$ cat config.mk
export PLATFORM = asap7
export DESIGN_NAME = mul_arbiter
export DESIGN_NICKNAME = d
export VERILOG_FILES = /design/src/rtl/mul_arb_pkg.sv /design/src/rtl/mul_arbiter_rr_pick.sv /design/src/rtl/mul_arbiter.sv
export SDC_FILE = /design/constraint.sdc
export NUM_CORES = 1
export LEC_CHECK = 0
export ABC_CLOCK_PERIOD_IN_PS = 210
export CORE_MARGIN = 1
export CORE_UTILIZATION = 45
export CORNER = BC
export CTS_CLUSTER_DIAMETER = 8
export DETAILED_ROUTE_END_ITERATION = 8
export DONT_BUFFER_PORTS = 1
export GPL_ROUTABILITY_DRIVEN = 0
export MAX_ROUTING_LAYER = M5
export SYNTH_ARGS = -nofsm -noshare
export SYNTH_HDL_FRONTEND = slang
export SYNTH_SLANG_ARGS = --single-unit
$ cat constraint.sdc
# times in ps, capacitances in fF
create_clock -name clk -period 210 [get_ports clk]
set_clock_uncertainty 10 [all_clocks]
set_input_delay 42 -clock clk [delete_from_list [all_inputs] [get_ports clk]]
set_output_delay 42 -clock clk [all_outputs]
set_load 2 [all_outputs]
$ cat src/rtl/mul_arb_pkg.sv
// Shared types and sizing helpers for the multiplier arbiter.
package mul_arb_pkg;

  typedef enum logic [2:0] {
    RESYNC  = 3'd0,
    IDLE    = 3'd1,
    ISSUE   = 3'd2,
    WAIT    = 3'd3,
    DELIVER = 3'd4
  } state_t;

  localparam int DEFAULT_TIMEOUT = 32;

  // Ceiling log2, never below 1 so every counter/index has at least one bit.
  function automatic int clog2(input int value);
    int r;
    r = 0;
    while ((1 << r) < value) r++;
    return (r < 1) ? 1 : r;
  endfunction

endpackage

$ cat src/rtl/mul_arbiter_rr_pick.sv
// Combinational circular priority picker: first set req bit at or after ptr.
module rr_pick
  import mul_arb_pkg::*;
#(
  parameter int NREQ = 4,
  parameter int PW   = clog2(NREQ)
) (
  input  logic [NREQ-1:0] req,
  input  logic [PW-1:0]   ptr,
  output logic [NREQ-1:0] pick,
  output logic [PW-1:0]   idx
);

  logic [PW-1:0] idx_hi;
  logic [PW-1:0] idx_lo;
  logic          hit_hi;

  // Lowest set bit at/above ptr wins; otherwise wrap to the lowest set bit overall.
  always_comb begin
    hit_hi = 1'b0;
    idx_hi = '0;
    idx_lo = '0;
    for (int i = NREQ - 1; i >= 0; i--) begin
      if (req[i]) idx_lo = PW'(i);
      if (req[i] && (i >= int'(ptr))) begin
        hit_hi = 1'b1;
        idx_hi = PW'(i);
      end
    end
    idx  = hit_hi ? idx_hi : idx_lo;
    pick = (|req) ? (NREQ'(1) << idx) : '0;
  end

endmodule

$ cat src/rtl/mul_arbiter.sv
// Round-robin arbiter sharing one shift-add multiplier between NREQ clients,
// with a watchdog on the multiplier and post-reset resynchronisation.
module mul_arbiter
  import mul_arb_pkg::*;
#(
  parameter int NREQ    = 4,
  parameter int W       = 4,
  parameter int TIMEOUT = DEFAULT_TIMEOUT
) (
  input  logic            clk,
  input  logic            rst_n,
  input  logic [NREQ-1:0] req,
  input  logic [NREQ*W-1:0] op_a,
  input  logic [NREQ*W-1:0] op_b,
  output logic [NREQ-1:0] gnt,
  output logic [NREQ-1:0] ack,
  output logic [2*W-1:0]  result,
  output logic            err,
  output logic            mul_init,
  output logic [W-1:0]    mul_mr,
  output logic [W-1:0]    mul_md,
  input  logic            mul_done,
  input  logic [2*W-1:0]  mul_pp,
  output state_t          dbg_state
);

  localparam int PW = clog2(NREQ);
  localparam int DW = clog2(TIMEOUT + 1);

  state_t        state;
  logic [PW-1:0] rr_ptr;
  logic [PW-1:0] g_idx;
  logic [PW-1:0] pick_idx;
  logic [NREQ-1:0] pick;
  logic [DW-1:0] wdog;
  logic [W-1:0]  sel_a;
  logic [W-1:0]  sel_b;
  logic          wdog_hit;

  rr_pick #(.NREQ(NREQ), .PW(PW)) u_pick (
    .req  (req),
    .ptr  (rr_ptr),
    .pick (pick),
    .idx  (pick_idx)
  );

  always_comb begin
    sel_a = '0;
    sel_b = '0;
    for (int i = 0; i < NREQ; i++) begin
      if (pick_idx == PW'(i)) begin
        sel_a = op_a[i*W +: W];
        sel_b = op_b[i*W +: W];
      end
    end
  end

  // The counter reaches TIMEOUT on the edge that leaves the current state.
  assign wdog_hit  = (wdog == DW'(TIMEOUT - 1));
  assign dbg_state = state;

  always_ff @(posedge clk or negedge rst_n) begin
    if (!rst_n) begin
      state    <= RESYNC;
      rr_ptr   <= '0;
      g_idx    <= '0;
      wdog     <= '0;
      gnt      <= '0;
      ack      <= '0;
      result   <= '0;
      err      <= 1'b0;
      mul_init <= 1'b0;
      mul_mr   <= '0;
      mul_md   <= '0;
    end else begin
      case (state)
        // Multiplier state is unknown after reset: wait for it to finish or give up.
        RESYNC: begin
          mul_init <= 1'b0;
          wdog     <= wdog + 1'b1;
          if (mul_done || wdog_hit) begin
            state <= IDLE;
            wdog  <= '0;
          end
        end
        IDLE: begin
          gnt <= '0;
          if (|req) begin
            gnt      <= pick;
            g_idx    <= pick_idx;
            mul_md   <= sel_a;
            mul_mr   <= sel_b;
            mul_init <= 1'b1;
            state    <= ISSUE;
          end
        end
        ISSUE: begin
          mul_init <= 1'b0;
          wdog     <= '0;
          state    <= WAIT;
        end
        WAIT: begin
          wdog <= wdog + 1'b1;
          if (mul_done) begin
            result <= mul_pp;
            err    <= 1'b0;
            ack    <= gnt;
            state  <= DELIVER;
          end else if (wdog_hit) begin
            result <= '0;
            err    <= 1'b1;
            ack    <= gnt;
            state  <= DELIVER;
          end
        end
        DELIVER: begin
          ack    <= '0;
          gnt    <= '0;
          wdog   <= '0;
          rr_ptr <= (g_idx == PW'(NREQ - 1)) ? '0 : g_idx + 1'b1;
          state  <= err ? RESYNC : IDLE;
        end
        default: state <= RESYNC;
      endcase
    end
  end

endmodule

Word level (Yosys, flattened, before mapping)
Cells that the tools add are included.

Bits in registers: 39. Input bits: 47. Output and inout bits: 29. Word-level logic and storage cells: 88.

$add $sub $neg: 2. $lt $le $gt $ge: 3. Equality and inequality tests: 12. Shifts and indexed selects: 1. Mux-type cells: 40. Reductions and logical operators: 19.

Operator list (count): 2-to-1 mux 4 bit (11); 2-to-1 mux 2 bit (9); one-hot mux 6 bit (3 select lines) (1); 2-to-1 mux 8 bit (2); one-hot mux 4 bit (2 select lines) (2); one-hot mux 3 bit (5 select lines) (1); 2-to-1 mux 3 bit (4); 2-to-1 mux 1 bit (8); AND reduction 2 bit (4); nonzero test 2 bit (4); adder 6 x 1 -> 6 bit, second input constant (1); equality test 2 bit, second input constant (3); equality test 3 x 2 -> 1 bit, second input constant (2); equality test 6 x 5 -> 1 bit, second input constant (1); 2-to-1 mux 6 bit (1); greater-or-equal comparator 1 x 2 -> 1 bit, first input constant (2); inequality test 2 bit, second input constant (2); OR reduction 2 bit (2); OR reduction 4 bit (1); << shifter 1 x 2 -> 4 bit, first input constant (1); equality test 3 x 1 -> 1 bit, second input constant (1); equality test 3 bit, second input constant (1); logical AND 1 bit (3); logical NOT 3 bit (1); 9 further kinds (9).

Depth between registers and ports, before layout
Gate-level depths: netlist (run 1).

Depth after elaboration: 11. Depth in mapped cells: 7. Gate-level depth less buffers: 5.

Hierarchy
Synthesis (run 1) repeated with hierarchy kept, for this count alone.

Cell total of the unflattened synthesis: 243. Area total of the unflattened synthesis: 33.709 sq um.

Modules (own cells, without submodules): mul_arbiter (instances 1, cells an instance 212, area an instance 30.603 sq um, seq. area each 14.784 sq um); rr_pick (instances 1, cells an instance 31, area an instance 3.106 sq um, seq. area each 0.000 sq um).

Least setup slack after synthesis (run 1)
No wires, ideal clock.

Path kind: flip-flop to flip-flop. From: register rr_ptr[1]. To: register mul_mr[1]. Setup time: 5.1 ps. Arrival time: 186.6 ps. Data required time: 194.9 ps. Setup slack: 8.4 ps. Stages on the path, launching flop included: 8. Buffers on the path: 2. Cells stage by stage: DFFASRHQNx1 -> AND3x1 -> AO221x1 -> BUFx6f -> OR3x2 -> BUFx6f -> AO21x1 -> AO211x2.

Cells in the longest elaborated chain, start to end: 11. Elaborated cells between the ends (all ways): 21. Those cells by class: order compare (3); eq/ne (3); mux (11); reduce/logical (4).

Ends and longest elaborated chain: start: declaration (RTL line mul_arbiter.sv:31) `logic [PW-1:0] rr_ptr;`; start signal: assignment (RTL line mul_arbiter.sv:120) `rr_ptr <= (g_idx == PW'(NREQ - 1)) ? '0 : g_idx + 1'b1;`; greater-or-equal comparator 2 bit (RTL line mul_arbiter_rr_pick.sv:25) `if (req[i] && (i >= int'(ptr))) begin`; logical AND 1 bit (RTL line mul_arbiter_rr_pick.sv:25); 2-to-1 mux 2 bit or 2-to-1 mux 1 bit (tied branches) (3 in series) (RTL line mul_arbiter_rr_pick.sv:25); 2-to-1 mux 2 bit * (RTL line mul_arbiter_rr_pick.sv:30) `idx = hit_hi ? idx_hi : idx_lo;`; logical NOT 2 bit (RTL line mul_arbiter.sv:51) `if (pick_idx == PW'(i)) begin`; 2-to-1 mux 4 bit (3 in series) (RTL line mul_arbiter.sv:51); 2-to-1 mux 4 bit * (RTL line mul_arbiter.sv:51); end signal: assignment (RTL line mul_arbiter.sv:92) `mul_mr <= sel_b;`; end: declaration (RTL line mul_arbiter.sv:20) `output logic [W-1:0] mul_mr,`.

Mark *: on every way between the ends. The rest lies on a longest branch, timed or not. A chain may end at the register's enable or synchronous reset.

Final worst setup path (run 1)
From: register rr_ptr[1]. To: register mul_mr[0].

The elaborated chain is that of the path after synthesis.

==> results.yml, run 1 <==
timing:
  worstMarginPinSlew_ps: 126
  final_max_slew_viol_count: 0
  holdWs_ps: 3.67
  setup_repair_after_global_routing_missed_its_margin: "no"
  layout_min_cycle_time_ps: 204
  max_freq_ghz: 4.90
  timing.final.hold_violations: 0
  final_min_period_over_clock_period_pct: 97.1
  timing.final.setup_violations: 0
  timing.setup.tns_ps: 0
  worst_slew_margin_rel_pct: 60.7
power_and_ir_drop:
  ir_worst_vdd_v: 0.00791
  p_leak_nw: 18.4
  cellPowerDensity_mw_per_mm2: 37600
  finalPower_mw: 1.58
routing:
  m3RoutedLength_um: 346
  drt_pass1_iterations: 4
  wl_m4_um: 69
  drt-m2-wl_um: 293
  routed_wirelength_um: 738
  drtAntennaViolNets: 0
  drc_errors: 0
  drt-initial-drc-count: 64
  vias: 2595
  wire_per_inst_um: 1.95
  avg_vias_per_cell: 6.85
yosys:
  synth_cell_type_count: 34
  ys.warnings.count: 1
  avgSynthCellArea_um2: 0.145
  synth_area_um2: 36.3
  synth-seq-cells: 39
  syn_inst: 251
  seq_area_frac_synth_pct: 40.7
worst_hold_path:
  worstHoldPathType: "input pin to flop"
  worst_hold_startpoint: "mul_pp[0]"
cts:
  h_tree_depth: 2
  clock_buffer_depth: 2
  cts_root_buffer: "BUFx2_ASAP7_75t_R"
  cts_tree: "done"
  cts_made_buffers: 5
  clk_latency_ps: 40
  path_clk_slew_ps: 29
  clock-sinks: 39
floorplan:
  pin_count: 76
  number_of_rows_created_at_floorplan: 32
  core_um2: 77.0
  die-area_um2: 121
  floorplan.die.height_um: 11.0
  initial_core_util_pct: 47.2
  die-width_um: 11.0
global_routing:
  grt_most_used_layer: "M2"
  gr-total-overflow: 0
  grt_first_pass_wirelength_mm: 1.17
  grt_max_degree: 40
  grt_util_m2_pct: 16.9
  gr-usage-m3_pct: 14.8
  first_global_vias: 2435
  grtUsageTotal_pct: 9.72
  grt.m4_usage_pct: 2.54
cells_and_area:
  finish.net_count: 361
  drive_gt1_share_pct: 34.6
  antenna-diode-count: 0
  multiInputGateArea_um2: 18.3
  area_growth_pct: 15.4
  final_cell_mix: "INVx1_ASAP7_75t_R (42), DFFASRHQNx1_ASAP7_75t_R (39), TIEHIx1_ASAP7_75t_R (39)"
  mostFrequentLayoutCell: "INVx1_ASAP7_75t_R"
  filler_cell_count: 421
  layout.area.seq_um2: 14.8
critical_path:
  required_ps: 227
  crit-reg2reg-launch: "rr_ptr[1]"
  cp.arrival_ps: 221
  critPathCaptureType: "flop"
  startpoint: "rr_ptr[1]"
  criticalPathCategory: "flop to flop"
  critical_path.max_fanout: 7
  cp-start-kind: "flop"
flow_run:
  drv.max_cap_violation_count: 0
placement:
  place.port_buffers: 0
  detailed_place_hpwl_um: 562
run_status:
  status: "finished, final reports clean"
[per-layer routing]
| metal | share of wire, % | up-vias |
|---|---|---|
| M1 | - | 989 |
| M2 | 40 | 1403 |
| M3 | 47 | 166 |
| M4 | 9.3 | 37 |
| M5 | 3.8 | 0 |
| M6 | 0 | 0 |
| M7 | 0 | - |
[area by class of cell]
cell class	instances	share of cell area (%)
clock inverter	3	0.556
tie	39	4.07
multi-input combinational	152	43.6
timing repair buffer	32	6.40
clock buffer	5	0.869
sequential	39	35.3
tap	64	4.45
inverter	45	4.83
[worst max-delay path, cell delays in order (launching register included)]
cell and delay [ps]:
DFFASRHQNx1_ASAP7_75t_R 55, INVx1_ASAP7_75t_R 19, AO21x1_ASAP7_75t_R 18, AO221x1_ASAP7_75t_R 33, BUFx3_ASAP7_75t_R 21, AO211x2_ASAP7_75t_R 18, AO31x2_ASAP7_75t_R 15
[synth_stat cells]
cell                     count  area [µm²]
OR4x1_ASAP7_75t_R            2       0.204
NAND2x1_ASAP7_75t_R          5       0.437
INVx2_ASAP7_75t_R            2       0.117
TIEHIx1_ASAP7_75t_R          1      0.0437
AOI221x1_ASAP7_75t_R         2       0.408
AND2x2_ASAP7_75t_R           8       0.700
XOR2x2_ASAP7_75t_R           2       0.321
AND4x2_ASAP7_75t_R           1       0.117
OR2x2_ASAP7_75t_R            4       0.350
AO32x1_ASAP7_75t_R          13        1.52
AO221x1_ASAP7_75t_R          2       0.292
AND5x1_ASAP7_75t_R           1       0.117
BUFx4f_ASAP7_75t_R           1       0.117
AND4x1_ASAP7_75t_R           3       0.306
AND3x1_ASAP7_75t_R           8       0.700
OA21x2_ASAP7_75t_R           8       0.816
BUFx6f_ASAP7_75t_R           2       0.292
OAI21x1_ASAP7_75t_R          3       0.350
OA211x2_ASAP7_75t_R         21        2.45
AOI22x1_ASAP7_75t_R          1       0.146
AO31x2_ASAP7_75t_R           4       0.933
INVx3_ASAP7_75t_R            1      0.0729
OR3x2_ASAP7_75t_R            1       0.102
INVx1_ASAP7_75t_R           42        1.84
OR3x1_ASAP7_75t_R            5       0.437
BUFx3_ASAP7_75t_R            3       0.262
NOR2x1_ASAP7_75t_R          13        1.14
BUFx2_ASAP7_75t_R            9       0.656
DFFASRHQNx1_ASAP7_75t_R     39        14.8
AO211x2_ASAP7_75t_R         12        2.80
AO21x1_ASAP7_75t_R          23        2.01
AO22x1_ASAP7_75t_R           4       0.525
OA31x2_ASAP7_75t_R           4       0.875
OR5x1_ASAP7_75t_R            1       0.117
[cells by family (layout without fill, tap and decap cells)]
family,count (synthesis),count (layout),synth area share [%]
simple gates,52,53,13.0
other cells,1,39,0.120
xor+xnor,2,2,0.882
buf+inv,60,85,9.23
compound gates,97,97,36.1
flops,39,39,40.7
[metrics by stage]
stage | cell area (µm²) | util [%] | worst slack, ps | std cells
finish | 41.9 | 54.5 | 6.01 | 379
floorplan | 38.0 | - | 8.35 | 289
CTS | 41.7 | 54.1 | 2.64 | 376
global route | 41.9 | 54.5 | 0.403 | 379
detailed placement | 40.3 | 52.3 | 5.66 | 357
global placement | 40.3 | 52.3 | 8.23 | 357
[report_power, final]
group,switching [mW],internal [mW]
clock,0.100,0.0410
sequential,0.0820,0.437
combinational,0.486,0.432
total,0.668,0.910
[registers in the layout (all words and copies together), names as in the netlist, 2 cells and up]
| signal | count |
|---|---|
| mul_mr | 4 |
| wdog | 6 |
| result | 8 |
| rr_ptr | 2 |
| dbg_state | 3 |
| gnt | 4 |
| g_idx | 2 |
| ack | 4 |
| mul_md | 4 |
[repair_timing]
item,CTS,global route
endpoints found under the hold margin,48,2
gates resized for setup,0,1
setup buffers,0,1
pin swaps,1,0
hold buffers,10,2
gates cloned,1,0
endpoints found under the setup margin,4,5
[path summary, 6_finish.rpt]
kind / depth (start not counted) / slack [ps] / end
setup / recovery: 6 / 6 / mul_mr[0]
hold / removal: 2 / 4 / result[0]
setup reg to reg: 6 / 6 / mul_mr[0]
hold reg to reg: 1 / 35 / err
max in group asynchronous: 1 / 153 / mul_mr[0]
min in group asynchronous: 1 / 10 / gnt[1]
No activity file was read; power rests on OpenSTA's default activity.
==> run 2, diff against run 1 <==
--- a/config.mk
+++ b/config.mk
@@ -14,6 +14,7 @@
 export DONT_BUFFER_PORTS = 1
 export GPL_ROUTABILITY_DRIVEN = 0
 export MAX_ROUTING_LAYER = M5
+export PLACE_DENSITY = 0.73
 export SYNTH_ARGS = -nofsm -noshare
 export SYNTH_HDL_FRONTEND = slang
 export SYNTH_SLANG_ARGS = --single-unit
==> run 2 against run 1 <==
Sequential cell count is the same. Worst setup slack better by 0.49 ps. Largest power group unchanged. Sequential share of layout area barely moved. Core utilization fell by 0.076 points. Die area did not move.
==> results.yml, run 2 (synthesis results as in run 1) <==
run_status:
  status: "finished, final reports clean"
placement:
  dpl_cell_area_um2: 40.0
  place.port_buffers: 0
  detailed_place_hpwl_um: 540
timing:
  max_freq_ghz: 4.91
  setup_repair_after_global_routing_missed_its_margin: "no"
  final_max_slew_viol_count: 0
  worst_slew_margin_rel_pct: 61.0
  timing.final.setup_violations: 0
  timing.setup.tns_ps: 0
  final_min_period_over_clock_period_pct: 96.9
  worstMarginPinSlew_ps: 125
  timing.final.hold_violations: 0
  holdWs_ps: 3.46
  layout_min_cycle_time_ps: 203
floorplan:
  pin_count: 76
  core_um2: 77.0
  initial_core_util_pct: 47.2
  die-width_um: 11.0
  floorplan.die.height_um: 11.0
  number_of_rows_created_at_floorplan: 32
  die-area_um2: 121
cts:
  cts_tree: "done"
  path_clk_slew_ps: 27
  clock-sinks: 39
  h_tree_depth: 2
  cts_made_buffers: 5
  cts_root_buffer: "BUFx2_ASAP7_75t_R"
  clock_buffer_depth: 2
  clk_latency_ps: 39
routing:
  drt_pass1_iterations: 3
  wl_m4_um: 62
  routed_wirelength_um: 722
  drc_errors: 0
  avg_vias_per_cell: 6.88
  wire_per_inst_um: 1.92
  vias: 2588
  m3RoutedLength_um: 341
  drtAntennaViolNets: 0
  drt-initial-drc-count: 148
  drt-m2-wl_um: 262
flow_run:
  drv.max_cap_violation_count: 0
critical_path:
  cp.arrival_ps: 220
  cp-start-kind: "flop"
  slowest_stage: "DFFASRHQNx1_ASAP7_75t_R"
  criticalPathCategory: "flop to flop"
  critPathCaptureType: "flop"
  critical_path.cell_chain: "OR5x1 > OA21x2 > OR2x2 > INVx3 > AO21x1"
  required_ps: 227
  worst_path_largest_cell_delay_ps: 52
  critical_path.max_fanout: 14
cells_and_area:
  layout.cell_area.non_filler_um2: 41.9
  flip_flop_count_of_the_largest_register_after_layout: 8
  antenna-diode-count: 0
  largest_registers: "result (8), wdog (6)"
  final_cell_mix: "INVx1_ASAP7_75t_R (41), DFFASRHQNx1_ASAP7_75t_R (39), TIEHIx1_ASAP7_75t_R (39)"
  filler_cell_count: 380
  drive_gt1_share_pct: 34.3
  final_core_util_pct: 54.4
  area_growth_pct: 15.2
  largest_register: "result"
  finish.net_count: 358
  mostFrequentLayoutCell: "INVx1_ASAP7_75t_R"
power_and_ir_drop:
  ir_worst_vdd_v: 0.00721
  combinational_power_share_pct: 57.5
  clkPwrFrac_pct: 10.4
  internal_power_mw: 0.942
  p_leak_nw: 18.3
  power.sequential.fraction_pct: 32.1
  cellPowerDensity_mw_per_mm2: 38300
  finalPower_mw: 1.60
  power.switching_fraction_pct: 41.3
  total_switching_power_mw: 0.662
global_routing:
  first_global_vias: 2409
  grt_first_pass_wirelength_mm: 1.12
  grtUsageTotal_pct: 9.18
  grt_max_degree: 40
  gr-total-overflow: 0
worst_hold_path:
  worstHoldPathType: "input pin to flop"
-- run 2: power by group through the flow --
stage / Clock, mW / Combinational, mW / Sequential (mW)
after floorplan: 0 / 0.796 / 0.517
after global placement: 0 / 0.878 / 0.526
after detailed placement: 0 / 0.885 / 0.527
after CTS: 0.169 / 0.903 / 0.518
after global routing: 0.175 / 0.960 / 0.523
final: 0.167 / 0.922 / 0.515
-- run 2: cell type report --
| class | count | area [µm²] | area share [%] |
|---|---|---|---|
| multi-input combinational | 152 | 18.3 | 43.6 |
| sequential | 39 | 14.8 | 35.3 |
| timing repair buffer | 29 | 2.45 | 5.85 |
| inverter | 45 | 2.04 | 4.87 |
| tap | 64 | 1.87 | 4.46 |
| tie | 39 | 1.71 | 4.07 |
| clock buffer | 7 | 0.671 | 1.60 |
| clock inverter | 1 | 0.0875 | 0.209 |
-- run 2: what timing repair did --
| item | 4_1_cts | 5_1_grt |
|---|---|---|
| gates cloned | 0 | 1 |
| pin swaps | 0 | 1 |
| setup endpoints to repair | 4 | 9 |
| resized for setup | 0 | 2 |
| setup buffers | 1 | 2 |
| hold endpoints to repair | 48 | 0 |
| hold buffers | 10 | 0 |
-- run 2: per-layer routing --
layer / vias to the layer above / share of wire (%) / track usage [%]
M7: - / 0 / -
M6: 0 / 0 / -
M5: 0 / 7.6 / 3.36
M4: 52 / 8.6 / 2.02
M3: 179 / 47 / 13.8
M2: 1374 / 36 / 15.4
M1: 983 / - / -
-- run 2: worst paths after layout --
check                      cells past startpoint     start  slack, ps      end
max reg2reg                                    5   wdog[3]          7   ack[3]
max in group asynchronous                      1     rst_n        152  wdog[0]
min                                            2  mul_done          3      err
max                                            5   wdog[3]          7   ack[3]
min in group asynchronous                      1     rst_n         12   gnt[3]
min reg2reg                                    1       err         35      err
-- run 2: critical path: cells and delay by family (launching register included) --
kind            cells  cell delay [ps]
simple gates        2               74
flops               1               52
compound gates      2               39
buf+inv             1               13
-- run 2: metrics by stage --
stage | std cells | setup WS, ps
after global placement | 354 | 7.70
after detailed placement | 354 | 6.17
after global routing | 376 | 2.05
after CTS | 373 | 0.547
after floorplan | 289 | 8.35
final | 376 | 6.50
==> run 3, diff against run 2 <==
--- a/config.mk
+++ b/config.mk
@@ -6,15 +6,15 @@
 export NUM_CORES = 1
 export LEC_CHECK = 0
 export ABC_CLOCK_PERIOD_IN_PS = 210
+export BUFFER_PORTS_ARGS = -buffer_cell BUFx2_ASAP7_75t_R
 export CORE_MARGIN = 1
 export CORE_UTILIZATION = 45
 export CORNER = BC
 export CTS_CLUSTER_DIAMETER = 8
 export DETAILED_ROUTE_END_ITERATION = 8
-export DONT_BUFFER_PORTS = 1
 export GPL_ROUTABILITY_DRIVEN = 0
 export MAX_ROUTING_LAYER = M5
-export PLACE_DENSITY = 0.73
+export PLACE_DENSITY = 0.82
 export SYNTH_ARGS = -nofsm -noshare
 export SYNTH_HDL_FRONTEND = slang
 export SYNTH_SLANG_ARGS = --single-unit
==> run 3 against run 2 <==
Non-clock buffer count is 71 higher. Combinational power is 12% higher. Die area unchanged. Routed wire length is 7.2% higher. Count of clock-buffer cells in the layout down 1. Fmax is 2.1% lower. Sequential power increased by 1%. First-iteration DRC count is 59% lower. Via count grew 12%. Clock power hardly changed. Largest power group unchanged. Highest routed layer unchanged.
==> results.yml, run 3 (synthesis results as in run 1) <==
cells_and_area:
  layout.cells.non_filler: 447
  largest_register: "result"
  final_core_util_pct: 61.1
  antenna-diode-count: 0
  mostFrequentLayoutCell: "BUFx2_ASAP7_75t_R"
  largest_registers: "result (8), wdog (6)"
  finish.net_count: 429
  drive_gt1_share_pct: 46.5
  flip_flop_count_of_the_largest_register_after_layout: 8
  area_growth_pct: 29.3
  final_cell_mix: "BUFx2_ASAP7_75t_R (87), INVx1_ASAP7_75t_R (41), DFFASRHQNx1_ASAP7_75t_R (39), TIEHIx1_ASAP7_75t_R (39), AO21x1_ASAP7_75t_R (23)"
cts:
  clock-sinks: 39
  cts_tree: "done"
  cts_made_buffers: 5
  path_clk_slew_ps: 29
  cts_root_buffer: "BUFx2_ASAP7_75t_R"
  h_tree_depth: 2
  clock_buffer_depth: 2
  clk_latency_ps: 41
floorplan:
  die-area_um2: 121
  pin_count: 76
  initial_core_util_pct: 47.2
  die-width_um: 11.0
  number_of_rows_created_at_floorplan: 32
  floorplan.die.height_um: 11.0
  core_um2: 77.0
timing:
  final_max_slew_viol_count: 0
  finalWorstSetupSlack_ps: 2.17
  timing.setup.tns_ps: 0
  worstMarginPinSlew_ps: 138
  final_min_period_over_clock_period_pct: 99.0
  setup_repair_after_global_routing_missed_its_margin: "no"
  layout_min_cycle_time_ps: 208
  worst_slew_margin_rel_pct: 56.9
  max_freq_ghz: 4.81
  timing.final.setup_violations: 0
  timing.final.hold_violations: 0
  holdWs_ps: 3.27
routing:
  routed_wirelength_um: 774
  drt_pass1_iterations: 4
  drc_errors: 0
  drt-m2-wl_um: 272
  drtAntennaViolNets: 0
  wire_per_inst_um: 1.73
  avg_vias_per_cell: 6.46
  vias: 2887
  wl_m4_um: 67
  drt-initial-drc-count: 60
  m3RoutedLength_um: 388
critical_path:
  required_ps: 228
  cp.arrival_ps: 226
  critPathCaptureType: "flop"
  cp-start-kind: "flop"
  criticalPathCategory: "flop to flop"
  critical_path.max_fanout: 14
global_routing:
  grt_first_pass_wirelength_mm: 1.26
  first_global_vias: 2726
  gr-total-overflow: 0
  grt_max_degree: 40
  grtUsageTotal_pct: 10.3
placement:
  place.port_buffers: 75
  detailed_place_hpwl_um: 600
  placed_cells_incl_taps: 429
  pre_cts_slack_ps: -0.892
run_status:
  status: "finished, final reports clean"
worst_hold_path:
  worstHoldPathType: "input pin to flop"
power_and_ir_drop:
  p_leak_nw: 21.4
  cellPowerDensity_mw_per_mm2: 36500
  ir_worst_vdd_v: 0.00767
flow_run:
  drv.max_cap_violation_count: 0
## run 3: changes by cell type in the layout (fill, tap and decap cells not counted)
cell	previous run	this run
BUFx12_ASAP7_75t_R	1	0
BUFx2_ASAP7_75t_R	16	87
BUFx3_ASAP7_75t_R	18	17
BUFx8_ASAP7_75t_R	0	1
INVx5_ASAP7_75t_R	0	1
## run 3: worst max-delay path, stage by stage (launching register included)
cell,delay (ps)
DFFASRHQNx1_ASAP7_75t_R,53
OR5x1_ASAP7_75t_R,44
OA21x2_ASAP7_75t_R,24
OR2x2_ASAP7_75t_R,31
INVx3_ASAP7_75t_R,14
AO21x1_ASAP7_75t_R,16
## run 3: final timing paths
| kind | startpoint | endpoint | slack (ps) | cells past startpoint |
|---|---|---|---|---|
| setup / recovery | wdog[3] | ack[1] | 2 | 5 |
| hold / removal | mul_pp[5] | result[5] | 3 | 2 |
| setup reg to reg | wdog[3] | ack[1] | 2 | 5 |
| hold reg to reg | err | err | 35 | 1 |
| max in group asynchronous | rst_n | wdog[1] | 149 | 1 |
| min in group asynchronous | rst_n | result[2] | 5 | 1 |
## run 3: area by class of cell
cell class | instances | area, µm²
clock buffers | 6 | 0.539
clock inverters | 2 | 0.190
fillers | 389 | 30.0
inverters | 45 | 2.04
multi-input cells | 152 | 18.3
flip-flops and latches | 39 | 14.8
well taps | 64 | 1.87
tie cells | 39 | 1.71
repair buffers | 100 | 7.61
## run 3: through the flow
step           area, µm²  power (mW)
6_report            47.0        1.71
5_1_grt             47.0        1.78
4_1_cts             46.5        1.71
3_5_place_dp        45.5        1.54
3_3_place_gp        45.5        1.52
2_1_floorplan       38.0        1.31
## run 3: repair_timing
item / in CTS / in global routing
hold buffers: 0 / 7
pin swaps: 1 / 1
gates cloned: 1 / 0
endpoints found under the setup margin: 8 / 7
resized for setup: 0 / 2
setup buffers: 2 / 0
hold endpoints to repair: 0 / 7
## run 3: per-layer routing
metal | global-route usage (%) | vias up | part of all wire, %
M5 | 3.74 | 0 | 5.9
M4 | 1.85 | 44 | 8.7
M6 | - | 0 | 0
M2 | 16.8 | 1513 | 35
M3 | 16.2 | 205 | 50
M1 | - | 1125 | -
M7 | - | - | 0
## run 3: power by group
part	internal (mW)	leakage (nW)	switching (mW)
clock network	0.0612	0.516	0.103
registers	0.437	4.38	0.0836
logic	0.516	16.5	0.514
total	1.01	21.4	0.701
